<file path="config.mk">
export PLATFORM = ihp-sg13g2
export DESIGN_NAME = seq_divider_rca
export DESIGN_NICKNAME = d
export VERILOG_FILES = /design/src/rtl/div_pkg.sv /design/src/rtl/rca_adder.sv /design/src/rtl/seq_divider_rca.sv
export SDC_FILE = /design/constraint.sdc
export NUM_CORES = 1
export LEC_CHECK = 0
export BUFFER_PORTS_ARGS = -buffer_cell sg13g2_buf_2
export CORE_ASPECT_RATIO = 0.6
export CORE_MARGIN = 25
export CORE_UTILIZATION = 30
export DETAILED_ROUTE_END_ITERATION = 12
export GPL_ROUTABILITY_DRIVEN = 0
export SYNTH_ARGS = -nofsm -noshare
export SYNTH_HDL_FRONTEND = slang
export SYNTH_SLANG_ARGS = --single-unit
</file>
<file path="constraint.sdc">
create_clock -name clk -period 2.6 [get_ports clk]
set_clock_uncertainty 0.1 [all_clocks]
set_input_delay 0.52 -clock clk [delete_from_list [all_inputs] [get_ports clk]]
set_output_delay 0.52 -clock clk [all_outputs]
set_load 0.005 [all_outputs]
</file>
<file path="src/rtl/div_pkg.sv">
// Shared types and constants for the sequential restoring divider.
package div_pkg;

    localparam int DW_DEF = 16;
    localparam int VW_DEF = 8;
    localparam int CNT_W  = 5;

    typedef enum logic [1:0] {
        IDLE = 2'd0,
        RUN  = 2'd1,
        DONE = 2'd2
    } div_state_e;

endpackage

</file>
<file path="src/rtl/rca_adder.sv">
// Parameterized ripple-carry adder; used as the divider's trial subtractor.
module rca_adder #(
    parameter int W = 9
) (
    input  logic [W-1:0] a_i,
    input  logic [W-1:0] b_i,
    input  logic         cin_i,
    output logic [W-1:0] sum_o,
    output logic         cout_o
);

    logic [W:0] carry_s;

    assign carry_s[0] = cin_i;

    for (genvar i = 0; i < W; i++) begin : g_fa
        assign sum_o[i]       = a_i[i] ^ b_i[i] ^ carry_s[i];
        assign carry_s[i + 1] = (a_i[i] & b_i[i]) | (carry_s[i] & (a_i[i] ^ b_i[i]));
    end

    assign cout_o = carry_s[W];

endmodule

</file>
<file path="src/rtl/seq_divider_rca.sv">
// Sequential restoring divider: one quotient bit per clock, MSB first,
// with the trial subtraction done by a ripple-carry adder.
module seq_divider_rca
    import div_pkg::*;
#(
    parameter int DW = DW_DEF,
    parameter int VW = VW_DEF
) (
    input  logic          clk,
    input  logic          rst,
    input  logic          start,
    input  logic [DW-1:0] dividend,
    input  logic [VW-1:0] divisor,
    output logic          busy,
    output logic          done,
    output logic [DW-1:0] quotient,
    output logic [VW-1:0] remainder,
    output logic          dbz
);

    localparam logic [CNT_W-1:0] LAST_CNT = CNT_W'(DW - 1);

    div_state_e         state_q, state_d;
    logic [CNT_W-1:0]   cnt_q, cnt_d;
    // Upper VW bits: running remainder; lower DW bits: dividend shifting out, quotient shifting in.
    logic [VW+DW-1:0]   sr_q, sr_d;
    logic [VW-1:0]      div_q, div_d;
    logic               busy_q, busy_d;
    logic               done_q, done_d;
    logic               dbz_q, dbz_d;
    logic [DW-1:0]      quot_q, quot_d;
    logic [VW-1:0]      rem_q, rem_d;

    logic [VW:0]        partial_s;
    logic [VW:0]        trial_s;
    logic               no_borrow_s;
    logic [VW-1:0]      r_next_s;
    logic               unused_s;

    assign partial_s = {sr_q[VW+DW-1:DW], sr_q[DW-1]};

    rca_adder #(
        .W (VW + 1)
    ) u_sub (
        .a_i    (partial_s),
        .b_i    (~{1'b0, div_q}),
        .cin_i  (1'b1),
        .sum_o  (trial_s),
        .cout_o (no_borrow_s)
    );

    // Both candidates are below the divisor, so the top bit is always zero.
    assign r_next_s = no_borrow_s ? trial_s[VW-1:0] : partial_s[VW-1:0];
    assign unused_s = trial_s[VW];

    // Next-state, datapath and output-register logic.
    always_comb begin
        state_d = state_q;
        cnt_d   = cnt_q;
        sr_d    = sr_q;
        div_d   = div_q;
        busy_d  = 1'b0;
        done_d  = 1'b0;
        dbz_d   = dbz_q;
        quot_d  = quot_q;
        rem_d   = rem_q;
        case (state_q)
            IDLE, DONE: begin
                if (start) begin
                    state_d = RUN;
                    cnt_d   = {CNT_W{1'b0}};
                    sr_d    = {{VW{1'b0}}, dividend};
                    div_d   = divisor;
                    dbz_d   = 1'b0;
                    busy_d  = (divisor != {VW{1'b0}});
                end else begin
                    state_d = IDLE;
                end
            end
            RUN: begin
                // A zero divisor spends its single RUN cycle with busy low, then reports.
                if (div_q == {VW{1'b0}}) begin
                    state_d = DONE;
                    done_d  = 1'b1;
                    dbz_d   = 1'b1;
                    quot_d  = {DW{1'b1}};
                    rem_d   = sr_q[VW-1:0];
                end else begin
                    sr_d  = {r_next_s, sr_q[DW-2:0], no_borrow_s};
                    cnt_d = cnt_q + CNT_W'(1);
                    if (cnt_q == LAST_CNT) begin
                        state_d = DONE;
                        done_d  = 1'b1;
                        quot_d  = {sr_q[DW-2:0], no_borrow_s};
                        rem_d   = r_next_s;
                    end else begin
                        busy_d = 1'b1;
                    end
                end
            end
            default: begin
                state_d = IDLE;
            end
        endcase
    end

    // State and datapath registers with synchronous reset.
    always_ff @(posedge clk) begin
        if (rst) begin
            state_q <= IDLE;
            cnt_q   <= {CNT_W{1'b0}};
            sr_q    <= {(VW+DW){1'b0}};
            div_q   <= {VW{1'b0}};
            busy_q  <= 1'b0;
            done_q  <= 1'b0;
            dbz_q   <= 1'b0;
            quot_q  <= {DW{1'b0}};
            rem_q   <= {VW{1'b0}};
        end else begin
            state_q <= state_d;
            cnt_q   <= cnt_d;
            sr_q    <= sr_d;
            div_q   <= div_d;
            busy_q  <= busy_d;
            done_q  <= done_d;
            dbz_q   <= dbz_d;
            quot_q  <= quot_d;
            rem_q   <= rem_d;
        end
    end

    assign busy      = busy_q;
    assign done      = done_q;
    assign dbz       = dbz_q;
    assign quotient  = quot_q;
    assign remainder = rem_q;

endmodule

</file>
==> flow_metrics.tcl, run 1 <==
set metrics [dict create \
    cts_buffers 17 \
    syn_area_um2 6490 \
    avgSynthCellArea_um2 15.3 \
    cts.repair.resized 0 \
    cp.required_ns 2.67 \
    crit_path_max_incr_delay_ns 0.39 \
    clk_latency_ns 0.30 \
    vias_per_cell 5.54 \
    dieArea_um2 39300 \
    drc_errors 0 \
    worst-slew-pin-transition_ns 0.446 \
    startpoint "div_q[1]" \
    first_pass_iters 4 \
    ant_nets 0 \
    min_from "remainder[6]" \
    area_growth_pct 28.3 \
    wl_metal2_mm 7.22 \
    clkSinkCount 66 \
    start_util_pct 31.3 \
    die_y_um 164 \
    ys_ff_latch 66 \
    synthTopCellsByArea "dfrbpq_1 (50%), a21oi_1 (9.1%), nand2_1 (7.3%)" \
    metal3WireLength_mm 7.22 \
    hpwl_mm 11.9 \
    grt_pass1_vias 3509 \
    grtUsageTotal_pct 5.23 \
    rr_worst_depth 9 \
    holdBufCountCts 0 \
    wl_mm 14.7 \
    irDropWorstVdd_mv 8.38 \
    min_delay_path_depth 2 \
    hold_violations 0 \
    grt_max_degree 17 \
    reg2reg_slack_ns 0.48 \
    htreeDepth 4 \
    setup_tns_ns 0 \
    wire_per_inst_um 25.4 \
    io_pins 54 \
    tapCellCount 0 \
    synth-main-ff-cell "dfrbpq_1" \
    cts_tree "built" \
    end_kind "flip-flop" \
    critPathKind "flip-flop to flip-flop" \
    yosysTopAreaCell "dfrbpq_1" \
    synth_warnings 1 \
    period_minus_slack_ns 2.12 \
    crit_family "compound AO/OA/AOI/OAI gates" \
    cts_buffer_depth 2 \
    crit_arrival_ns 2.20 \
    slew_violations 0 \
    fin_nets 595 \
    max_cap_violations 0 \
    syn-instance-count 423 \
    synth.distinct_cells 32 \
    synth_comb_area_leader "simple AND/OR/NAND/NOR gates" \
    min_period_over_period_pct 81.7 \
    critPathBufInv 1 \
    cellPowerDensity_nw_per_um2 376 \
    synthXorXnorAreaFrac_pct 2.91 \
    hold_path.class "flip-flop to flip-flop" \
    vias 3213 \
    worst_setup_path_start_kind "flip-flop" \
    drive_above_1_share_pct 13.6 \
    root_buffer "buf_8" \
    synth.area.mux_share_pct 0.839 \
    worstReg2RegStart "div_q[1]" \
    cp_max_fo 6 \
    reg2reg_to "remainder[3]" \
    fmax_mhz 471 \
    nFillCells 1310 \
    cts_setup_buffers 0 \
    yosys.area_share.simple_pct 25.3 \
    num_rows 29 \
    place.port_buffers 53 \
    rsz0062_at_grt "no" \
    slew_headroom_pct 82.2 \
    grt_pass1_wl_mm 23.1 \
    yosysMostFrequentCell "dfrbpq_1" \
    hold_path_end "remainder[6]" \
    synth_compound_area_share_pct 17.5 \
    cp_common_cell "a221oi_1" \
    synth_top_area_share_pct 49.8 \
    whs_ns 0.196 \
    slowest_stage "a221oi_1" \
    die_w_um 240 \
    coreArea_um2 20700 \
    antenna_found_initial 0 \
    grt.overflow.total 0 \
    synth_commonest_cells "dfrbpq_1 (66), a21oi_1 (65), nand2_1 (65)" \
    antenna_cells 0 \
    crit_path_cell_trace "nand2b_1, a221oi_1, inv_1, a221oi_1, nor4_2, nor4_1, xnor2_1, a21o_1, a21oi_2" \
    fin_util_pct 40.2 \
    status "finished with violations" \
    yosysSeqAreaShare_pct 49.8 \
    clkTransAtPathRegs_ns 0.03 \
    dr_wl_metal4_um 298 \
    p_leak_nw 814 \
    setup_viol 0 \
    drt_iter0_markers 130 \
    drv_fanout 1 \
    violations "fanout limit" \
]
registers in the layout (all words and copies together), names as in the netlist:
name       cells
state_q        2
sr_q          24
quotient      16
busy           1
remainder      8
cnt_q          5
dbz            1
div_q          8
done           1
layout by cell type (no fill, tap or decap):
cell	Yosys	final
dfrbpq_1	66	66
tiehi	1	66
nand2_1	65	65
a21oi_1	65	65
buf_2	1	53
nor2_1	35	35
buf_1	25	34
o21ai_1	32	32
nand2b_1	25	25
inv_1	7	21
buf_16	0	16
nand3_1	13	13
nor3_1	12	12
nor2b_1	9	9
a21o_1	9	9
nor4_1	8	8
a221oi_1	7	7
xor2_1	7	7
xnor2_1	6	6
nand4_1	5	5
and2_1	5	5
or2_1	3	3
mux2_1	3	3
nand3b_1	2	2
nor4_2	2	2
nor3_2	2	2
a21oi_2	2	2
or4_1	1	1
nor2b_2	1	1
a22oi_1	1	1
or2_2	1	1
or3_2	1	1
and3_1	1	1
buf_8	0	1
layer usage:
metal	part of all wire (%)	global-route usage, %	up-vias
Metal5	0	0	-
Metal4	2.0	0.0905	0
Metal3	49	9.57	48
Metal2	49	11.4	1418
Metal1	-	-	1747
worst max-delay path by stage:
| stage | to | cells past startpoint |
|---|---|---|
| after global routing | sr_q[7] | 9 |
| final | remainder[3] | 9 |
| after global placement | sr_q[3] | 10 |
| after floorplan | remainder[2] | 9 |
| after detailed placement | remainder[3] | 9 |
| after CTS | remainder[3] | 9 |
layout make-up:
type	count	area, um^2	area share (%)
clock inverters	14	76.2	0.915
tie cells	66	479	5.75
multi-input cells	323	3020	36.3
clock buffers	17	749	9.00
flip-flops and latches	66	3230	38.8
repair buffers	87	728	8.74
inverters	7	38.1	0.458
tightest hold or removal path: cells and delay by family (launching register included):
kind | cells | cell delay (ns)
DFF | 1 | 0.18
and+or+nand+nor | 2 | 0.09
logic make-up (layout without fill, tap and decap cells):
family | after synthesis | count (layout)
xor gates and xnor gates | 13 | 13
other | 1 | 66
and+or+nand+nor | 191 | 191
buffers and inverters | 33 | 125
muxes | 3 | 3
DFF | 66 | 66
AOI/OAI and AO/OA | 116 | 116
power breakdown:
group / switching (W) / internal (W)
Combinational: 0.000188 / 0.000124
Clock: 0.000385 / 0.000936
Sequential: 0.0000345 / 0.00146
metrics by stage:
stage	instances	area (um^2)	setup WS [ns]	power (W)
floorplan	488	6960	0.874	0.00170
detailed placement	549	7500	0.489	0.00182
finish	580	8320	0.476	0.00313
global route	580	8320	0.289	0.00325
CTS	580	8320	0.489	0.00315
global placement	549	7500	0.566	0.00181
No activity file was read; power rests on OpenSTA's default activity.
==> inputs of run 2 (changes only) <==
--- a/config.mk
+++ b/config.mk
@@ -5,6 +5,7 @@
 export SDC_FILE = /design/constraint.sdc
 export NUM_CORES = 1
 export LEC_CHECK = 0
+export ABC_AREA = 1
 export BUFFER_PORTS_ARGS = -buffer_cell sg13g2_buf_2
 export CORE_ASPECT_RATIO = 0.6
 export CORE_MARGIN = 25
==> constraint.sdc (replaced) <==
create_clock -name clk -period 2 [get_ports clk]
set_clock_uncertainty 0.1 [all_clocks]
set_input_delay 0.4 -clock clk [delete_from_list [all_inputs] [get_ports clk]]
set_output_delay 0.4 -clock clk [all_outputs]
set_load 0.005 [all_outputs]
==> flow_metrics.tcl, run 2 <==
set metrics [dict create \
    reg2reg_slack_ns 0.19 \
    yosysSeqAreaShare_pct 53.4 \
    ant_nets 0 \
    cts_tree "built" \
    slowest_stage "dfrbpq_1" \
    syn_area_um2 6050 \
    worst_setup_path_start_kind "flip-flop" \
    cellPowerDensity_nw_per_um2 514 \
    final_cells 549 \
    layout_common_cells "a21oi_1 (75), dfrbpq_1 (66), tiehi (66)" \
    drv_fanout 1 \
    nFillCells 1234 \
    grtUsagemetal4_pct 0 \
    max_cap_violations 0 \
    antenna_found_initial 0 \
    startpoint "sr_q[15]" \
    root_buffer "buf_8" \
    crit_path_cell_trace "nor2_2, o21ai_1, nand2_1, nand2_2, nand2_2, nand2_2, nand2_2, nand2_2, nand2_2, nand2_2, nand2_2, nand2_2, nand2_2, nand2_2, buf_1, inv_4, nand2_2, nand2_2, o21ai_1, nand2_1" \
    use_metal3_pct 9.89 \
    whs_ns 0.193 \
    slew_headroom_pct 88.0 \
    grt_max_degree 17 \
    hpwl_mm 11.1 \
    antenna_cells 0 \
    grt_use_metal2_pct 10.2 \
    crit_arrival_ns 1.89 \
    critPathKind "flip-flop to flip-flop" \
    violations "fanout limit" \
    vias_per_cell 5.31 \
    syn-instance-count 385 \
    dr_wl_metal4_um 52 \
    start_util_pct 31.3 \
    p_leak_nw 752 \
    vias 2916 \
    grtUsageTotal_pct 5.03 \
    dieArea_um2 37300 \
    largest_register_ff_count 24 \
    grt.overflow.total 0 \
    p_total_w 0.00409 \
    setup_viol 0 \
    largest-register "sr_q" \
    worst-slew-pin-transition_ns 0.300 \
    grt_pass1_wl_mm 21.0 \
    worstReg2RegStart "sr_q[15]" \
    cts_setup_buffers 0 \
    metal3WireLength_mm 7.15 \
    wl_metal2_mm 6.35 \
    irDropWorstVdd_mv 8.92 \
    hold_path.class "flip-flop to flip-flop" \
    cts.repair.resized 0 \
    cp_max_fo 7 \
    status "finished with violations" \
    slew_violations 0 \
    grt_pass1_vias 3134 \
    clkSinkCount 66 \
    synth-main-ff-cell "dfrbpq_1" \
    cts_buffers 17 \
    period_minus_slack_ns 1.81 \
    fmax_mhz 551 \
    clkTransAtPathRegs_ns 0.03 \
    drive_above_1_share_pct 19.1 \
    clk_latency_ns 0.29 \
    io_pins 54 \
    yosysMostFrequentCell "a21oi_1" \
    htreeDepth 4 \
    reg2reg_to "remainder[6]" \
    yosysTopAreaCell "dfrbpq_1" \
    min_period_over_period_pct 90.7 \
    fin_nets 564 \
    endpoint "remainder[6]" \
    wl_mm 13.6 \
    cp_common_cell "nand2_2" \
    cp.required_ns 2.08 \
    die_w_um 233 \
    area_growth_pct 31.3 \
    tapCellCount 0 \
    rr_worst_depth 20 \
    synth_warnings 1 \
    setup_tns_ns 0 \
    num_rows 28 \
    dp_cells 518 \
    synth_top_area_share_pct 53.4 \
    coreArea_um2 19400 \
    place.port_buffers 53 \
    holdBufCountCts 0 \
    first_pass_iters 4 \
    ys_ff_latch 66 \
    drc_errors 0 \
    avgSynthCellArea_um2 15.7 \
    wire_per_inst_um 24.7 \
    die_y_um 160 \
    synth.distinct_cells 27 \
    hold_violations 0 \
    crit_path_max_incr_delay_ns 0.25 \
    end_kind "flip-flop" \
    cts_buffer_depth 2 \
    synthTopCellsByArea "dfrbpq_1 (53%), a21oi_1 (11%), nand2_1 (7.0%)" \
    final_common_cell "a21oi_1" \
    rsz0062_at_grt "no" \
    top_usage_layer "Metal2" \
    drt_iter0_markers 95 \
    synth_commonest_cells "a21oi_1 (75), dfrbpq_1 (66), nand2_1 (58)" \
]
-- run 2: where the power goes --
group          total, W  switching, W  internal, W
Clock           0.00171      0.000493      0.00122
Combinational  0.000431      0.000275     0.000157
Sequential      0.00195     0.0000392      0.00191
-- run 2: worst max-delay path: cells and delay by family (launching register included) --
family / cells / cell delay [ns]
AOI/OAI and AO/OA: 2 / 0.24
buffers and inverters: 2 / 0.21
DFF: 1 / 0.25
and+or+nand+nor: 16 / 0.92
-- run 2: worst min path at each step --
stage / from / endpoint / slack, ns / depth (start not counted)
final: cnt_q[1] / cnt_q[1] / 0.19 / 2
after global routing: cnt_q[1] / cnt_q[1] / 0.20 / 2
after CTS: cnt_q[1] / cnt_q[1] / 0.19 / 2
after detailed placement: remainder[4] / remainder[4] / 0.18 / 2
after global placement: cnt_q[1] / cnt_q[1] / 0.18 / 2
after floorplan: cnt_q[1] / cnt_q[1] / 0.17 / 2
-- run 2: metrics by stage --
step                util (%)  instance area (um^2)  worst slack [ns]
floorplan                  -                  6520             0.501
global placement        36.8                  7120             0.302
detailed placement      36.8                  7120             0.195
CTS                     41.0                  7940             0.194
global route            41.0                  7940            0.0519
finish                  41.0                  7940             0.186
-- run 2: routing by layer --
metal	up-vias	share of wire (%)
Metal1	1599	-
Metal2	1305	47
Metal3	12	53
Metal4	0	0.38
Metal5	-	0
-- run 2: logic make-up after synthesis --
family	Yosys count	share of synthesized area, %
compound gates	127	19.8
xor+xnor	13	3.12
buf+inv	47	5.13
flops	66	53.4
other cells	1	0.120
simple gates	131	18.4
-- run 2: layout make-up --
| type | count | area, um^2 | area share [%] |
|---|---|---|---|
| inverter | 28 | 169 | 2.12 |
| clock buffer | 17 | 749 | 9.43 |
| sequential | 66 | 3230 | 40.7 |
| timing repair buffer | 87 | 737 | 9.27 |
| multi-input combinational | 271 | 2500 | 31.5 |
| tie | 66 | 479 | 6.03 |
| clock inverter | 14 | 76.2 | 0.959 |
==> inputs of run 3 (changes only) <==
--- a/config.mk
+++ b/config.mk
@@ -6,12 +6,13 @@
 export NUM_CORES = 1
 export LEC_CHECK = 0
 export ABC_AREA = 1
-export BUFFER_PORTS_ARGS = -buffer_cell sg13g2_buf_2
 export CORE_ASPECT_RATIO = 0.6
 export CORE_MARGIN = 25
 export CORE_UTILIZATION = 30
 export DETAILED_ROUTE_END_ITERATION = 12
+export DONT_BUFFER_PORTS = 1
 export GPL_ROUTABILITY_DRIVEN = 0
+export PLACE_DENSITY = 0.52
 export SYNTH_ARGS = -nofsm -noshare
 export SYNTH_HDL_FRONTEND = slang
 export SYNTH_SLANG_ARGS = --single-unit
==> flow_metrics.tcl, run 3 (synthesized netlist as in run 2, its figures left out) <==
set metrics [dict create \
    slew_violations 0 \
    htreeDepth 4 \
    die_y_um 160 \
    postPlaceCellArea_um2 6610 \
    tapCellCount 0 \
    final_common_cell "a21oi_1" \
    layout_common_cells "a21oi_1 (75), dfrbpq_1 (66), tiehi (66)" \
    power_switching_share_pct 19.6 \
    antenna_cells 0 \
    drc_errors 0 \
    fin_area_um2 7430 \
    first_pass_iters 4 \
    final_cells 492 \
    hold_path.class "input port to flip-flop" \
    period_minus_slack_ns 1.81 \
    cell_internal_pwr_w 0.00326 \
    cp.required_ns 2.08 \
    grtUsageTotal_pct 5.02 \
    dieArea_um2 37300 \
    metal3WireLength_mm 7.48 \
    setup_viol 0 \
    cts_buffer_depth 2 \
    root_buffer "buf_8" \
    clkPwrFrac_pct 42.3 \
    dp_cells 461 \
    clkSinkCount 66 \
    cts_buffers 17 \
    vias_per_cell 5.55 \
    grt.overflow.total 0 \
    holdBufCountCts 0 \
    irDropWorstVdd_mv 64.9 \
    nFillCells 1263 \
    start_util_pct 31.3 \
    io_pins 54 \
    largest-register "sr_q" \
    fin_util_pct 38.4 \
    share_comb_of_total_power_pct 9.6 \
    ant_nets 0 \
    crit_arrival_ns 1.89 \
    end_kind "flip-flop" \
    hpwl_mm 10.8 \
    largest_register_ff_count 24 \
    layout_setup_ws_ns 0.188 \
    drt_iter0_markers 107 \
    worst-slew-pin-transition_ns 0.324 \
    cts_setup_buffers 0 \
    dr_wl_metal4_um 84 \
    vias 2731 \
    grt_pass1_wl_mm 20.5 \
    coreArea_um2 19400 \
    die_w_um 233 \
    status "finished with violations" \
    wl_mm 13.5 \
    worst_setup_path_start_kind "flip-flop" \
    num_rows 28 \
    slew_headroom_pct 87.1 \
    drv_fanout 1 \
    wl_metal2_mm 5.92 \
    area_growth_pct 22.8 \
    grt_max_degree 38 \
    max_cap_violations 0 \
    fmax_mhz 552 \
    clkTransAtPathRegs_ns 0.03 \
    drive_above_1_share_pct 10.6 \
    rsz0062_at_grt "no" \
    cts_tree "built" \
    p_switching_w 0.000794 \
    fin_nets 507 \
    pre_cts_slack_ns 0.174 \
    hold_violations 0 \
    violations "fanout limit" \
    seqPwrFrac_pct 48.1 \
    cellPowerDensity_nw_per_um2 545 \
    cp_max_fo 6 \
    place.port_buffers 0 \
    p_leak_nw 775 \
    setup_tns_ns 0 \
    wire_per_inst_um 27.4 \
    grt_pass1_vias 2978 \
    min_period_over_period_pct 90.6 \
    antenna_found_initial 0 \
    clk_latency_ns 0.30 \
    critPathKind "flip-flop to flip-flop" \
    multi_input_area_um2 2500 \
    ff_latch_area_um2 3230 \
]
-- run 3: cell count changes in the layout (fill, tap and decap cells not counted) --
cell | previous run | this run
buf_1 | 32 | 28
buf_2 | 54 | 1
-- run 3: final cells by class --
cell class | instances | area share (%)
tie cells | 66 | 6.44
clock buffers | 17 | 10.1
repair buffers | 30 | 3.05
flip-flops and latches | 66 | 43.5
inverters | 28 | 2.27
clock inverters | 14 | 1.03
multi-input cells | 271 | 33.6
-- run 3: per-stage QoR --
stage / hold WS [ns] / total power (W)
finish: 0.0564 / 0.00405
global route: 0.0614 / 0.00420
CTS: 0.0600 / 0.00408
detailed placement: 0.191 / 0.00235
global placement: 0.183 / 0.00235
floorplan: 0.167 / 0.00224
-- run 3: layer usage --
layer	GRT usage (%)	vias to the layer above	share of wire, %
Metal1	-	1485	-
Metal4	0	0	0.62
Metal5	0	-	0
Metal3	10.2	28	55
Metal2	9.79	1218	44
-- run 3: worst paths after layout --
check                           startpoint            to  slack (ns)  cells after the start
worst min register to register    cnt_q[1]      cnt_q[1]        0.20                      2
worst max-delay path              sr_q[15]  remainder[0]        0.19                     20
worst min-delay path                   rst      sr_q[19]        0.06                      1
worst max register to register    sr_q[15]  remainder[0]        0.19                     20
-- run 3: critical path, stage by stage, from the launching register on --
cell	delay (ns)
dfrbpq_1	0.24
nor2_2	0.08
o21ai_1	0.14
nand2_1	0.09
nand2_2	0.05
nand2_2	0.05
nand2_2	0.05
nand2_2	0.05
nand2_2	0.05
nand2_2	0.05
nand2_2	0.05
nand2_2	0.05
nand2_2	0.04
nand2_2	0.07
nand2_2	0.09
buf_2	0.12
nand2_1	0.07
o21ai_1	0.06
nand2_1	0.10
nand2_1	0.05
nand2_1	0.04
-- run 3: power by group through the flow --
stage	combinational, W	sequential (W)	clock (W)
floorplan	0.000294	0.00195	0
global placement	0.000383	0.00197	0
detailed placement	0.000386	0.00197	0
CTS	0.000388	0.00195	0.00174
global route	0.000441	0.00196	0.00180
finish	0.000389	0.00195	0.00171
-- run 3: repair_timing --
item                                   CTS  global route
setup endpoints to repair                0             1
resized for setup                        0             1
endpoints found under the hold margin    0             0
